==> config.mk <==
export PLATFORM = asap7
export DESIGN_NAME = freq_meter
export DESIGN_NICKNAME = d
export VERILOG_FILES = /design/src/rtl/freq_meter.sv
export SDC_FILE = /design/constraint.sdc
export NUM_CORES = 1
export LEC_CHECK = 0
export BUFFER_PORTS_ARGS = -buffer_cell BUFx2_ASAP7_75t_R
export CAP_MARGIN = 30
export CORE_UTILIZATION = 60
export CORNER = TC
export DETAILED_ROUTE_END_ITERATION = 10
export PLACE_DENSITY_LB_ADDON = 0.08
export SYNTH_ARGS = -nofsm -noshare
export SYNTH_HDL_FRONTEND = slang
export SYNTH_SLANG_ARGS = --single-unit
export TNS_END_PERCENT = 1
==> constraint.sdc <==
# times in ps, capacitances in fF
create_clock -name i_clk -period 845 [get_ports i_clk]
set_clock_uncertainty 10 [all_clocks]
set_input_delay 84.5 -clock i_clk [delete_from_list [all_inputs] [get_ports i_clk]]
set_output_delay 84.5 -clock i_clk [all_outputs]
set_load 3 [all_outputs]
==> src/rtl/freq_meter.sv <==
// Frequency and period meter for an asynchronous square wave: counts rising edges
// per gate window and measures the clock-cycle distance between consecutive edges.
module freq_meter #(
  parameter int GATE_CYCLES = 50_000_000,
  parameter int N_CNT       = 28
) (
  input  logic             i_clk,
  input  logic             i_reset,
  input  logic             i_signal,
  output logic [N_CNT-1:0] o_freq,
  output logic             o_freq_valid,
  output logic             o_overflow,
  output logic [N_CNT-1:0] o_period,
  output logic             o_period_valid,
  output logic             o_no_signal
);

  localparam int                N_GATE      = $clog2(GATE_CYCLES);
  localparam logic [N_GATE-1:0] GATE_LAST   = N_GATE'(GATE_CYCLES - 1);
  localparam logic [N_CNT-1:0]  PER_TIMEOUT = N_CNT'(GATE_CYCLES);
  localparam logic [N_CNT-1:0]  CNT_MAX     = '1;

  typedef enum logic {IDLE, ARMED} per_state_t;

  logic sync_meta, sync_sig, sync_prev;
  logic rise;

  logic [N_GATE-1:0] gate_cnt;
  logic [N_CNT-1:0]  edge_cnt, edge_next;
  logic              ovf_flag, ovf_next;
  logic              gate_last;

  per_state_t        state, state_next;
  logic [N_CNT-1:0]  per_cnt, per_cnt_next, period_next;
  logic              period_valid_next, no_signal_next;
  logic              timeout;

  // Two flops tame metastability; the third remembers the last settled level.
  always_ff @(posedge i_clk or posedge i_reset) begin
    if (i_reset) begin
      sync_meta <= 1'b0;
      sync_sig  <= 1'b0;
      sync_prev <= 1'b0;
    end else begin
      sync_meta <= i_signal;
      sync_sig  <= sync_meta;
      sync_prev <= sync_sig;
    end
  end

  assign rise      = sync_sig & ~sync_prev;
  assign gate_last = (gate_cnt == GATE_LAST);
  assign edge_next = (rise && edge_cnt != CNT_MAX) ? edge_cnt + N_CNT'(1) : edge_cnt;
  assign ovf_next  = ovf_flag | (rise & (edge_cnt == CNT_MAX));

  // A rise in the final gate cycle still belongs to the window that is closing.
  always_ff @(posedge i_clk or posedge i_reset) begin
    if (i_reset) begin
      gate_cnt     <= '0;
      edge_cnt     <= '0;
      ovf_flag     <= 1'b0;
      o_freq       <= '0;
      o_overflow   <= 1'b0;
      o_freq_valid <= 1'b0;
    end else begin
      o_freq_valid <= 1'b0;
      if (gate_last) begin
        gate_cnt     <= '0;
        edge_cnt     <= '0;
        ovf_flag     <= 1'b0;
        o_freq       <= edge_next;
        o_overflow   <= ovf_next;
        o_freq_valid <= 1'b1;
      end else begin
        gate_cnt <= gate_cnt + N_GATE'(1);
        edge_cnt <= edge_next;
        ovf_flag <= ovf_next;
      end
    end
  end

  assign timeout = (per_cnt == PER_TIMEOUT);

  always_ff @(posedge i_clk or posedge i_reset) begin
    if (i_reset) begin
      state          <= IDLE;
      per_cnt        <= '0;
      o_period       <= '0;
      o_period_valid <= 1'b0;
      o_no_signal    <= 1'b1;
    end else begin
      state          <= state_next;
      per_cnt        <= per_cnt_next;
      o_period       <= period_next;
      o_period_valid <= period_valid_next;
      o_no_signal    <= no_signal_next;
    end
  end

  always_comb begin
    state_next = state;
    unique case (state)
      IDLE:  if (rise) state_next = ARMED;
      ARMED: if (!rise && timeout) state_next = IDLE;
      default: state_next = IDLE;
    endcase
  end

  // A rise on the timeout cycle wins and is taken as an ordinary measurement.
  always_comb begin
    per_cnt_next      = per_cnt;
    period_next       = o_period;
    period_valid_next = o_period_valid;
    no_signal_next    = o_no_signal;
    unique case (state)
      IDLE: begin
        if (rise) begin
          per_cnt_next   = N_CNT'(1);
          no_signal_next = 1'b0;
        end
      end
      ARMED: begin
        if (rise) begin
          period_next       = per_cnt;
          period_valid_next = 1'b1;
          per_cnt_next      = N_CNT'(1);
        end else if (timeout) begin
          period_next       = '0;
          period_valid_next = 1'b0;
          no_signal_next    = 1'b1;
          per_cnt_next      = '0;
        end else begin
          per_cnt_next = per_cnt + N_CNT'(1);
        end
      end
      default: per_cnt_next = '0;
    endcase
  end

endmodule

==> impl_metrics.sql, run 1 <==
INSERT INTO impl_metrics (metric_group, metric, value, unit) VALUES
('cells_and_area', 'layout_common_cells', 'DFFASRHQNx1, TIEHIx1, INVx1', ''),
('route', 'detail_route.iter0.violations', '200', ''),
('timing', 'hold_viol_final', '0', ''),
('floorplan', 'number_of_placement_rows', '48', ''),
('clocking', 'cts-root-buf', 'BUFx4', ''),
('floorplan', 'floorplan.die_area', '231', 'sq um'),
('cells_and_area', 'drive_gt1_frac', '0.262', ''),
('grt', 'global_route_wire_length_before_repair', '2930', 'um'),
('grt', 'grt_start_max_net_pins', '92', ''),
('pwr', 'power_density', '3120', 'nW/um^2'),
('critical_path', 'timing.critical_path.to_type', 'flip-flop', ''),
('grt', 'grt_overflow', '0', ''),
('timing', 'timing.final.crit_share', '0.585', ''),
('pwr', 'swShare', '0.301', ''),
('pwr', 'reported_leakage_power', '89.5', 'nW'),
('critical_path', 'series_of_cell_instances_along_the_critical_path', 'OR5x1, OR3x1, OR4x1, BUFx3, NAND2x1, OA21x2', ''),
('timing', 'final.setup.tns', '0', 'ps'),
('yosys', 'netlist_instances', '669', ''),
('clocking', 'cts-htree-levels', '4', ''),
('yosys', 'yosys_warnings', '1', ''),
('clocking', 'cts_buffers', '17', ''),
('pwr', 'power_frac_seq', '0.387', ''),
('pwr', 'combinationalPowerShare', '0.115', ''),
('yosys', 'ys_dominant_reg_cell', 'DFFASRHQNx1', ''),
('timing', 'timing.final.setup_violations', '0', ''),
('timing', 'fmax', '2.02', 'GHz'),
('floorplan', 'initial_core_utilization', '0.613', ''),
('yosys', 'yosys_register_bits', '147', ''),
('floorplan', 'num_io_pins', '63', ''),
('floorplan', 'core', '171', 'sq um'),
('critical_path', 'timing_worst_setup_path_type', 'flip-flop to flip-flop', ''),
('route', 'drt_first_pass_iters', '4', ''),
('timing', 'worstMarginPinSlew', '265', 'ps'),
('pwr', 'vdd_drop_max', '0.00185', 'V'),
('route', 'route.final.wire_length', '1760', 'um'),
('grt', 'vias_in_the_first_global_route', '6207', ''),
('timing', 'timing.final.crit_period', '494', 'ps'),
('critical_path', 'timing.critical_path.fanout_max', '33', ''),
('route', 'via_count', '6862', ''),
('route', 'antenna_violating_nets_post_route', '0', ''),
('min_path', 'hold_path.class', 'input port to flip-flop', ''),
('route', 'drt-wirelength-per-cell', '1.81', 'um'),
('clocking', 'clock_tree_from_tritoncts', 'done', ''),
('critical_path', 'arrival', '547', 'ps'),
('cells_and_area', 'fin_area', '121', 'sq um'),
('outcome', 'status', 'finished clean', ''),
('critical_path', 'worst_path_max_delay_cell', 'OR4x1', ''),
('critical_path', 'required_arrival_time_at_the_worst_endpoint', '898', 'ps'),
('floorplan', 'die_height', '15.2', 'um'),
('yosys', 'ys_seq_area_frac', '0.533', ''),
('pwr', 'p_sw', '114', 'uW'),
('yosys', 'ys_async_sr_fraction', '1.00', ''),
('route', 'detail_route.vias_per_cell', '7.04', ''),
('clocking', 'cts_sinks', '147', ''),
('cells_and_area', 'finish.net_count', '871', ''),
('pwr', 'power.share.clock', '0.498', ''),
('place', 'place.gp.congestion', '0.559', ''),
('cells_and_area', 'finish.utilization', '0.709', ''),
('yosys', 'netlist_area', '105', 'sq um'),
('route', 'post-route-drc-count', '0', ''),
('floorplan', 'die_x', '15.2', 'um'),
('critical_path', 'startpoint_type', 'flip-flop', ''),
('cells_and_area', 'antenna_cells_inserted', '0', ''),
('timing', 'timing.max_slew.rel_slack', '0.172', ''),
('cells_and_area', 'areaGrowthSynthToFinish', '15.8', '%'),
('grt', 'overall_global_routing_usage', '0.0967', ''),
('timing', 'grt_setup_unrepaired', 'no', ''),
('clocking', 'cts.clk_slew.worst_paths', '15', 'ps'),
('clocking', 'clk-insertion-delay-late', '84', 'ps'),
('yosys', 'netlist-cell-type-count', '33', ''),
('place', 'detailed_place_hpwl', '1210', 'um'),
('place', 'dpl_cell_area', '116', 'sq um'),
('place', 'port_buffers', '62', ''),
('flow_run', 'maximum_capacitance_violations', '0', ''),
('clocking', 'ctsLongestPathBuffers', '2', ''),
('timing', 'final-max-slew-violation-count', '0', ''),
('yosys', 'synthesis.area_per_instance', '0.156', 'sq um'),
('critical_path', 'worst_path_largest_cell_delay', '125', 'ps'),
('pwr', 'p_int', '264', 'uW');
[critical path: cells and delay by family (launching register included)]
| kind | cells | cell delay (ps) |
|---|---|---|
| buffers and inverters | 1 | 83 |
| flip-flops | 1 | 77 |
| AND/OR/NAND/NOR | 4 | 258 |
| AO/OA/AOI/OAI | 1 | 25 |
[routing by layer]
| layer | wire, um | part of all wire | vias up | global-route usage |
|---|---|---|---|---|
| M7 | 0 | 0 | - | 0 |
| M6 | 0 | 0 | 0 | 0 |
| M5 | 35 | 0.020 | 0 | 0.0207 |
| M4 | 186 | 0.11 | 43 | 0.0349 |
| M3 | 885 | 0.50 | 432 | 0.192 |
| M2 | 656 | 0.37 | 3873 | 0.230 |
| M1 | - | - | 2514 | - |
[worst paths after layout]
path / start / endpoint / slack, ps / depth (start not counted)
hold reg to reg: sync_meta / sync_sig / 32 / 1
setup reg to reg: gate_cnt[0] / o_freq[9] / 351 / 6
min in group asynchronous: i_reset / o_period[5] / 19 / 2
max in group asynchronous: i_reset / per_cnt[4] / 601 / 3
hold / removal: i_signal / sync_meta / 9 / 2
setup / recovery: gate_cnt[0] / o_freq[9] / 351 / 6
[flip-flops by register name (all words and copies together) (netlist names), 26 cells and up]
register  cells
edge_cnt     28
o_freq       28
o_period     28
per_cnt      28
gate_cnt     26
[cell families after synthesis]
family / count (synthesis) / synth area share
other cells: 1 / 0.000418
flops: 147 / 0.533
compound gates: 139 / 0.155
xor+xnor: 32 / 0.0491
simple gates: 221 / 0.198
buf+inv: 129 / 0.0654
[synth_stat cells, drive strengths merged, types with 16 or more instances]
| library cell | count | area share |
|---|---|---|
| DFFASRHQN | 147 | 0.53 |
| INV | 96 | 0.040 |
| AND2 | 43 | 0.037 |
| OA21 | 40 | 0.039 |
| OR3 | 40 | 0.034 |
| NAND2 | 37 | 0.031 |
| OR4 | 36 | 0.035 |
| BUF | 33 | 0.025 |
| OAI21 | 29 | 0.032 |
| OAI22 | 28 | 0.039 |
| XOR2 | 26 | 0.040 |
| AO21 | 19 | 0.016 |
| AND3 | 16 | 0.013 |
[final cells by class]
cell class              count  area, sq um
inverters                  96         4.24
clock inverters             6        0.525
tie cells                 147         6.43
fillers                   874         49.6
flip-flops and latches    147         55.7
well taps                  96         2.80
clock buffers              24         4.48
multi-input cells         392         42.0
repair buffers             67         4.94
[power by group through the flow]
stage | clock (mW) | sequential, mW | combinational [mW]
4_1_cts | 0.190 | 0.146 | 0.0436
5_1_grt | 0.197 | 0.147 | 0.0463
3_3_place_gp | 0 | 0.149 | 0.0426
3_5_place_dp | 0 | 0.149 | 0.0431
2_1_floorplan | 0 | 0.146 | 0.0415
6_report | 0.188 | 0.146 | 0.0435
[stage by stage]
step                      hold slack [ps]  total power, mW  setup WS (ps)  cells
after floorplan                      36.6            0.187            191    815
after global placement               37.0            0.192            370    944
after detailed placement             37.2            0.192            363    944
after CTS                            7.07            0.380            360    975
after global routing                 3.89            0.390            338    975
final                                9.05            0.378            351    975
[what timing repair did]
action / CTS / global route
hold buffers: 1 / 0
endpoints found under the hold margin: 1 / 0
setup buffers: 0 / 0
gates resized for setup: 0 / 0
Note: power is estimated with default switching activity, not from simulation.
==> run 2: changes to the inputs <==
- ABC_AREA: unset -> 1
- CORE_UTILIZATION: 60 -> 61
- clock period: 845 -> 480 ps (I/O delays scaled with it)
==> run 2 against run 1 <==
Routed wire length rose by 28%. Critical path depth grew 2. Clock-buffer cell count shrank 5. Combinational power increased by 100%. Area after synthesis is 24% higher. Via count rose by 20%. Sequential power up 73%. Critical path type unchanged.
==> impl_metrics.sql, run 2 <==
INSERT INTO impl_metrics (metric_group, metric, value, unit) VALUES
('grt', 'grt_overflow', '0', ''),
('timing', 'grt_setup_unrepaired', 'no', ''),
('critical_path', 'series_of_cell_instances_along_the_critical_path', 'NOR2x2, NAND2x2, NOR2x2, AND2x4, AND3x2, BUFx3, AOI21x1, AOI21x1', ''),
('route', 'post-route-drc-count', '0', ''),
('cells_and_area', 'antenna_cells_inserted', '0', ''),
('timing', 'fmax', '2.79', 'GHz'),
('critical_path', 'arrival', '410', 'ps'),
('yosys', 'ys_async_sr_fraction', '1.00', ''),
('yosys', 'yosys_warnings', '1', ''),
('yosys', 'ys_top_cells_by_area', 'DFFASRHQNx1, NOR2x1, NAND2x1', ''),
('yosys', 'ys_seq_area_frac', '0.429', ''),
('route', 'antenna_violating_nets_post_route', '0', ''),
('route', 'm4_wirelength', '174', 'um'),
('timing', 'timing.final.crit_period', '359', 'ps'),
('yosys', 'ys_dominant_reg_cell', 'DFFASRHQNx1', ''),
('yosys', 'synth.most_common_cell', 'DFFASRHQNx1', ''),
('pwr', 'power_density', '4690', 'nW/um^2'),
('clocking', 'cts_buffers', '17', ''),
('grt', 'global_route_wire_length_before_repair', '3740', 'um'),
('yosys', 'biggest_area_consumer_among_synthesized_cells', 'DFFASRHQNx1', ''),
('timing', 'final.setup.tns', '0', 'ps'),
('clocking', 'cts-root-buf', 'BUFx4', ''),
('route', 'detail_route.vias_per_cell', '6.72', ''),
('floorplan', 'initial_core_utilization', '0.625', ''),
('critical_path', 'timing.critical_path.fanout_max', '26', ''),
('clocking', 'cts_sinks', '147', ''),
('critical_path', 'critical_path_buf_inv_count', '1', ''),
('clocking', 'clock_tree_from_tritoncts', 'done', ''),
('place', 'detailed_place_hpwl', '1640', 'um'),
('yosys', 'synthesis.area_per_instance', '0.143', 'sq um'),
('floorplan', 'die_x', '16.6', 'um'),
('critical_path', 'timing.critical_path.max_delay_family', 'simple AND/OR/NAND/NOR gates', ''),
('floorplan', 'die_height', '16.6', 'um'),
('floorplan', 'core', '208', 'sq um'),
('pwr', 'power.total', '686', 'uW'),
('critical_path', 'reg2reg_setup_slack', '121', 'ps'),
('flow_run', 'maximum_capacitance_violations', '0', ''),
('place', 'port_buffers', '62', ''),
('route', 'via_count', '8244', ''),
('cells_and_area', 'fillerInstances', '1113', ''),
('outcome', 'status', 'finished clean', ''),
('critical_path', 'startpoint_type', 'flip-flop', ''),
('cells_and_area', 'drive_gt1_frac', '0.194', ''),
('route', 'detail_route.iter0.violations', '100', ''),
('cells_and_area', 'areaGrowthSynthToFinish', '12.5', '%'),
('route', 'drt-wirelength-per-cell', '1.84', 'um'),
('floorplan', 'num_io_pins', '63', ''),
('cells_and_area', 'finish.utilization', '0.703', ''),
('critical_path', 'timing_worst_setup_path_type', 'flip-flop to flip-flop', ''),
('route', 'route.layer.m2.wl', '825', 'um'),
('pwr', 'vdd_drop_max', '0.00232', 'V'),
('clocking', 'cts.clk_slew.worst_paths', '17', 'ps'),
('yosys', 'synthDominantCellAreaShare', '0.429', ''),
('critical_path', 'timing.critical_path.to_type', 'flip-flop', ''),
('pwr', 'combinationalPowerShare', '0.127', ''),
('clocking', 'cts.repair.resized', '0', ''),
('place', 'placed_cells_incl_taps', '1191', ''),
('pwr', 'swShare', '0.354', ''),
('floorplan', 'floorplan.die_area', '275', 'sq um'),
('yosys', 'yosys_register_bits', '147', ''),
('cells_and_area', 'fin_cells', '1227', ''),
('yosys', 'netlist-cell-type-count', '34', ''),
('yosys', 'netlist_area', '130', 'sq um'),
('clocking', 'cts-htree-levels', '4', ''),
('place', 'place.gp.congestion', '0.612', ''),
('grt', 'grt_start_max_net_pins', '81', ''),
('grt', 'overall_global_routing_usage', '0.103', ''),
('pwr', 'reported_leakage_power', '107', 'nW'),
('critical_path', 'worst_path_largest_cell_delay', '76', 'ps'),
('timing', 'worstMarginPinSlew', '215', 'ps'),
('pwr', 'power.share.clock', '0.503', ''),
('yosys', 'synth_top_cells_by_count', 'DFFASRHQNx1, INVx1, NOR2x1, NAND2x1, OAI21x1', ''),
('route', 'drt_first_pass_iters', '4', ''),
('yosys', 'netlist_instances', '910', ''),
('timing', 'hold_viol_final', '0', ''),
('clocking', 'ctsLongestPathBuffers', '2', ''),
('cells_and_area', 'layout_common_cells', 'DFFASRHQNx1, TIEHIx1, INVx1, NOR2x1, NAND2x1', ''),
('critical_path', 'required_arrival_time_at_the_worst_endpoint', '532', 'ps'),
('pwr', 'power_frac_seq', '0.369', ''),
('timing', 'timing.final.crit_share', '0.747', ''),
('timing', 'timing.final.setup_violations', '0', ''),
('timing', 'timing.max_slew.rel_slack', '0.329', ''),
('route', 'detailroute.wirelength.m3', '1220', 'um'),
('route', 'route.final.wire_length', '2260', 'um'),
('clocking', 'cts_hold_buf', '4', ''),
('grt', 'vias_in_the_first_global_route', '7807', ''),
('min_path', 'hold_path.class', 'input port to asynchronous set/reset pin', ''),
('critical_path', 'worst_path_max_delay_cell', 'DFFASRHQNx1', ''),
('pwr', 'p_int', '443', 'uW'),
('clocking', 'clk-insertion-delay-late', '86', 'ps'),
('pwr', 'p_sw', '243', 'uW'),
('timing', 'final-max-slew-violation-count', '0', ''),
('floorplan', 'number_of_placement_rows', '53', ''),
('cells_and_area', 'finish.net_count', '1111', ''),
('clocking', 'cts_setup_buffers', '0', '');
[run 2: power groups by stage]
stage | combinational (mW) | sequential, mW | clock (mW)
detailed placement | 0.0872 | 0.259 | 0
CTS | 0.0876 | 0.253 | 0.349
global placement | 0.0860 | 0.259 | 0
floorplan | 0.0821 | 0.253 | 0
global route | 0.0921 | 0.255 | 0.359
finish | 0.0874 | 0.253 | 0.345
[run 2: logic make-up after synthesis]
kind of cell    after synthesis  share of synthesized area
other cells                   1                   0.000337
buf+inv                     168                     0.0757
simple gates                386                      0.290
xor+xnor                     50                     0.0617
flops                       147                      0.429
compound gates              158                      0.143
[run 2: worst reg2reg max path, stage by stage (launching register included)]
cell	delay, ps
DFFASRHQNx1	76
NOR2x2	22
NAND2x2	16
NOR2x2	23
AND2x4	31
AND3x2	34
BUFx3	57
AOI21x1	49
AOI21x1	17
[run 2: per-layer routing]
layer / up-vias / track usage
M1: 3141 / -
M2: 4656 / 0.231
M3: 389 / 0.222
M4: 56 / 0.0246
M5: 2 / 0.0213
M6: 0 / 0
M7: - / 0
[run 2: layout make-up]
class,instances,area [sq um],share of cell area
Timing Repair Buffer,74,5.57,0.0381
Clock inverter,13,1.63,0.0112
Multi-Input combinational cell,594,64.3,0.440
Inverter,127,5.72,0.0391
Clock buffer,19,3.75,0.0256
Tap cell,106,3.09,0.0211
Tie cell,147,6.43,0.0440
Sequential cell,147,55.7,0.381
[run 2: worst paths after layout]
| check | startpoint | endpoint | cells past startpoint |
|---|---|---|---|
| worst min-delay path | i_reset | per_cnt[17] | 3 |
| worst max-delay path | gate_cnt[0] | o_freq[5] | 8 |
| min in group i_clk | i_signal | sync_meta | 4 |
| max in group asynchronous | i_reset | gate_cnt[6] | 4 |
| worst min register to register | sync_meta | sync_sig | 1 |
| worst max register to register | gate_cnt[0] | o_freq[5] | 8 |
[run 2: through the flow]
stage / area (sq um) / setup slack, ps / hold slack (ps)
detailed placement: 141 / 131 / 38.3
finish: 146 / 121 / 2.51
global placement: 141 / 137 / 37.5
floorplan: 136 / 141 / 27.6
CTS: 146 / 129 / 2.16
global route: 146 / 108 / 0.620
==> run 3: changes to the inputs <==
- ABC_AREA: 1 -> 0
- CORE_UTILIZATION: 61 -> 54
- clock period: 480 -> 288 ps (I/O delays scaled with it)
==> run 3 against run 2 <==
The flow now finishes with violations (negative setup slack). Maximum frequency rose by 3.7%. Utilization rose by 0.87 points. Design area decreased by 6.9%. First-iteration DRC count rose by 47%. Combinational power increased by 120%. Die area shrank 8.0%.
==> impl_metrics.sql, run 3 (synthesis results as in run 1) <==
INSERT INTO impl_metrics (metric_group, metric, value, unit) VALUES
('cells_and_area', 'drive_gt1_frac', '0.376', ''),
('route', 'antenna_violating_nets_post_route', '0', ''),
('timing', 'final-max-slew-violation-count', '0', ''),
('timing', 'timing.final.crit_period', '346', 'ps'),
('grt', 'grt_start_max_net_pins', '44', ''),
('timing', 'timing.final.setup_violations', '121', ''),
('floorplan', 'floorplan.die_area', '253', 'sq um'),
('route', 'detail_route.vias_per_cell', '6.59', ''),
('route', 'via_count', '7454', ''),
('pwr', 'vdd_drop_max', '0.00432', 'V'),
('clocking', 'clk-insertion-delay-late', '86', 'ps'),
('critical_path', 'timing.critical_path.to_type', 'flip-flop', ''),
('grt', 'overall_global_routing_usage', '0.102', ''),
('timing', 'grt_setup_unrepaired', 'yes', ''),
('critical_path', 'worst_path_largest_cell_delay', '69', 'ps'),
('pwr', 'power_density', '8650', 'nW/um^2'),
('critical_path', 'timing_worst_setup_path_type', 'flip-flop to flip-flop', ''),
('critical_path', 'reg2reg_setup_slack', '-58', 'ps'),
('timing', 'timing.max_slew.rel_slack', '0.462', ''),
('pwr', 'combinationalPowerShare', '0.160', ''),
('pwr', 'swShare', '0.296', ''),
('place', 'port_buffers', '62', ''),
('cells_and_area', 'areaGrowthSynthToFinish', '30.1', '%'),
('place', 'placed_cells_incl_taps', '1083', ''),
('critical_path', 'critical_path.reg2reg.startpoint', 'edge_cnt[0]', ''),
('floorplan', 'number_of_placement_rows', '51', ''),
('timing', 'hold-worst-slack', '8.89', 'ps'),
('route', 'route.final.wire_length', '2030', 'um'),
('clocking', 'ctsLongestPathBuffers', '2', ''),
('floorplan', 'die_x', '15.9', 'um'),
('pwr', 'power_frac_seq', '0.349', ''),
('clocking', 'cts-htree-levels', '4', ''),
('pwr', 'power.share.clock', '0.490', ''),
('pwr', 'p_int', '829', 'uW'),
('timing', 'worstMarginPinSlew', '172', 'ps'),
('cells_and_area', 'finish.net_count', '1019', ''),
('cells_and_area', 'fin_cells', '1131', ''),
('cells_and_area', 'layout_common_cells', 'DFFASRHQNx1, TIEHIx1, BUFx3', ''),
('critical_path', 'crit_path_frequent_cell', 'OR3x1', ''),
('critical_path', 'worstRegToRegCells', '6', ''),
('route', 'post-route-drc-count', '0', ''),
('critical_path', 'startpoint_type', 'flip-flop', ''),
('timing', 'final.setup.worst_slack', '-57.9', 'ps'),
('critical_path', 'regToRegEndpoint', 'o_freq[22]', ''),
('cells_and_area', 'antenna_cells_inserted', '0', ''),
('floorplan', 'core', '191', 'sq um'),
('grt', 'vias_in_the_first_global_route', '7163', ''),
('clocking', 'cts_sinks', '147', ''),
('clocking', 'cts.clk_slew.worst_paths', '15', 'ps'),
('pwr', 'p_sw', '348', 'uW'),
('cells_and_area', 'fin_area', '136', 'sq um'),
('outcome', 'status', 'finished, violations left', ''),
('grt', 'global_route_wire_length_before_repair', '3320', 'um'),
('clocking', 'clock_tree_from_tritoncts', 'done', ''),
('place', 'detailed_place_hpwl', '1440', 'um'),
('timing', 'fmax', '2.89', 'GHz'),
('floorplan', 'die_height', '15.9', 'um'),
('clocking', 'cts_buffers', '17', ''),
('grt', 'grt_overflow', '0', ''),
('floorplan', 'num_io_pins', '63', ''),
('floorplan', 'initial_core_utilization', '0.547', ''),
('outcome', 'violations_in_the_final_reports', 'negative setup slack', ''),
('place', 'place.gp.congestion', '0.571', ''),
('clocking', 'cts-root-buf', 'BUFx4', ''),
('critical_path', 'worst_path_max_delay_cell', 'OR5x1', ''),
('critical_path', 'timing.critical_path.fanout_max', '6', ''),
('place', 'dpl_cell_area', '129', 'sq um'),
('route', 'route.layer.m2.wl', '701', 'um'),
('timing', 'final.setup.tns', '-3446', 'ps'),
('cells_and_area', 'fillerInstances', '1020', ''),
('timing', 'timing.final.crit_share', '1.20', ''),
('route', 'm4_wirelength', '148', 'um'),
('timing', 'hold_viol_final', '0', ''),
('route', 'detailroute.wirelength.m3', '1120', 'um'),
('route', 'drt-wirelength-per-cell', '1.79', 'um'),
('critical_path', 'required_arrival_time_at_the_worst_endpoint', '342', 'ps'),
('critical_path', 'arrival', '400', 'ps'),
('flow_run', 'maximum_capacitance_violations', '0', ''),
('route', 'detail_route.iter0.violations', '147', ''),
('critical_path', 'series_of_cell_instances_along_the_critical_path', 'OR3x1, OR5x1, OR4x1, OR3x1, XOR2x2, OA21x2', ''),
('route', 'drt_first_pass_iters', '4', ''),
('min_path', 'hold_path.class', 'input port to asynchronous set/reset pin', ''),
('pwr', 'reported_leakage_power', '121', 'nW');
-- run 3: cell types whose count changed in the layout (fill, tap and decap cells not counted), sizes merged, moves of 13 or more --
cell and change:
AND3 -18, BUF +148, NOR2 -129, INV -37
AO21 +13, OR4 +31, OAI21 -37, NAND2 -67
AOI21 -55, OA21 +36, OAI22 +13, AND2 +23
NAND3 -15
-- run 3: per-layer routing --
metal  part of all wire  vias up  global-route usage
M1                    -     2812                   -
M2                 0.35     4190               0.216
M3                 0.55      390               0.227
M4                0.073       62              0.0262
M5                0.030        0              0.0277
M6                    0        0                   0
M7                    0        -                   0
-- run 3: area by class of cell --
| type | instances | area [sq um] | area share |
|---|---|---|---|
| flip-flops and latches | 147 | 55.7 | 0.409 |
| multi-input cells | 392 | 42.5 | 0.312 |
| repair buffers | 215 | 18.9 | 0.139 |
| tie cells | 147 | 6.43 | 0.0472 |
| clock buffers | 26 | 4.83 | 0.0355 |
| inverters | 96 | 4.29 | 0.0315 |
| well taps | 102 | 2.97 | 0.0219 |
| clock inverters | 6 | 0.467 | 0.00343 |
-- run 3: critical path: cells and delay by family, from the launching register on --
kind | cells | cell delay [ps]
AND/OR/NAND/NOR | 4 | 193
XOR/XNOR | 1 | 38
AO/OA/AOI/OAI | 1 | 21
flip-flops | 1 | 62
-- run 3: timing repair --
action                     CTS  global route
resized for setup           14             3
pin swaps                   62            27
hold buffers                 9             1
setup buffers                4             1
setup endpoints to repair  127           130
hold endpoints to repair    46             1
gates cloned                 1             0
-- run 3: stage by stage --
stage,setup slack (ps),util,power [mW]
2_1_floorplan,-88.5,-,0.549
3_3_place_gp,-57.3,0.673,0.595
3_5_place_dp,-64.2,0.673,0.598
4_1_cts,-55.2,0.711,1.18
5_1_grt,-64.0,0.712,1.21
6_report,-57.9,0.712,1.18
-- run 3: power by group through the flow --
stage | clock [mW] | sequential [mW] | combinational (mW)
2_1_floorplan | 0 | 0.427 | 0.122
4_1_cts | 0.582 | 0.411 | 0.186
3_5_place_dp | 0 | 0.420 | 0.178
3_3_place_gp | 0 | 0.419 | 0.175
6_report | 0.577 | 0.411 | 0.189
5_1_grt | 0.600 | 0.413 | 0.198
-- run 3: worst max path at each step --
stage | start | to | slack, ps | cells after the start
CTS | per_cnt[1] | per_cnt[23] | -55 | 7
global route | per_cnt[1] | per_cnt[23] | -64 | 7
floorplan | per_cnt[0] | per_cnt[27] | -88 | 8
finish | edge_cnt[0] | o_freq[22] | -58 | 6
global placement | edge_cnt[6] | o_freq[23] | -57 | 6
detailed placement | edge_cnt[6] | o_freq[23] | -64 | 6
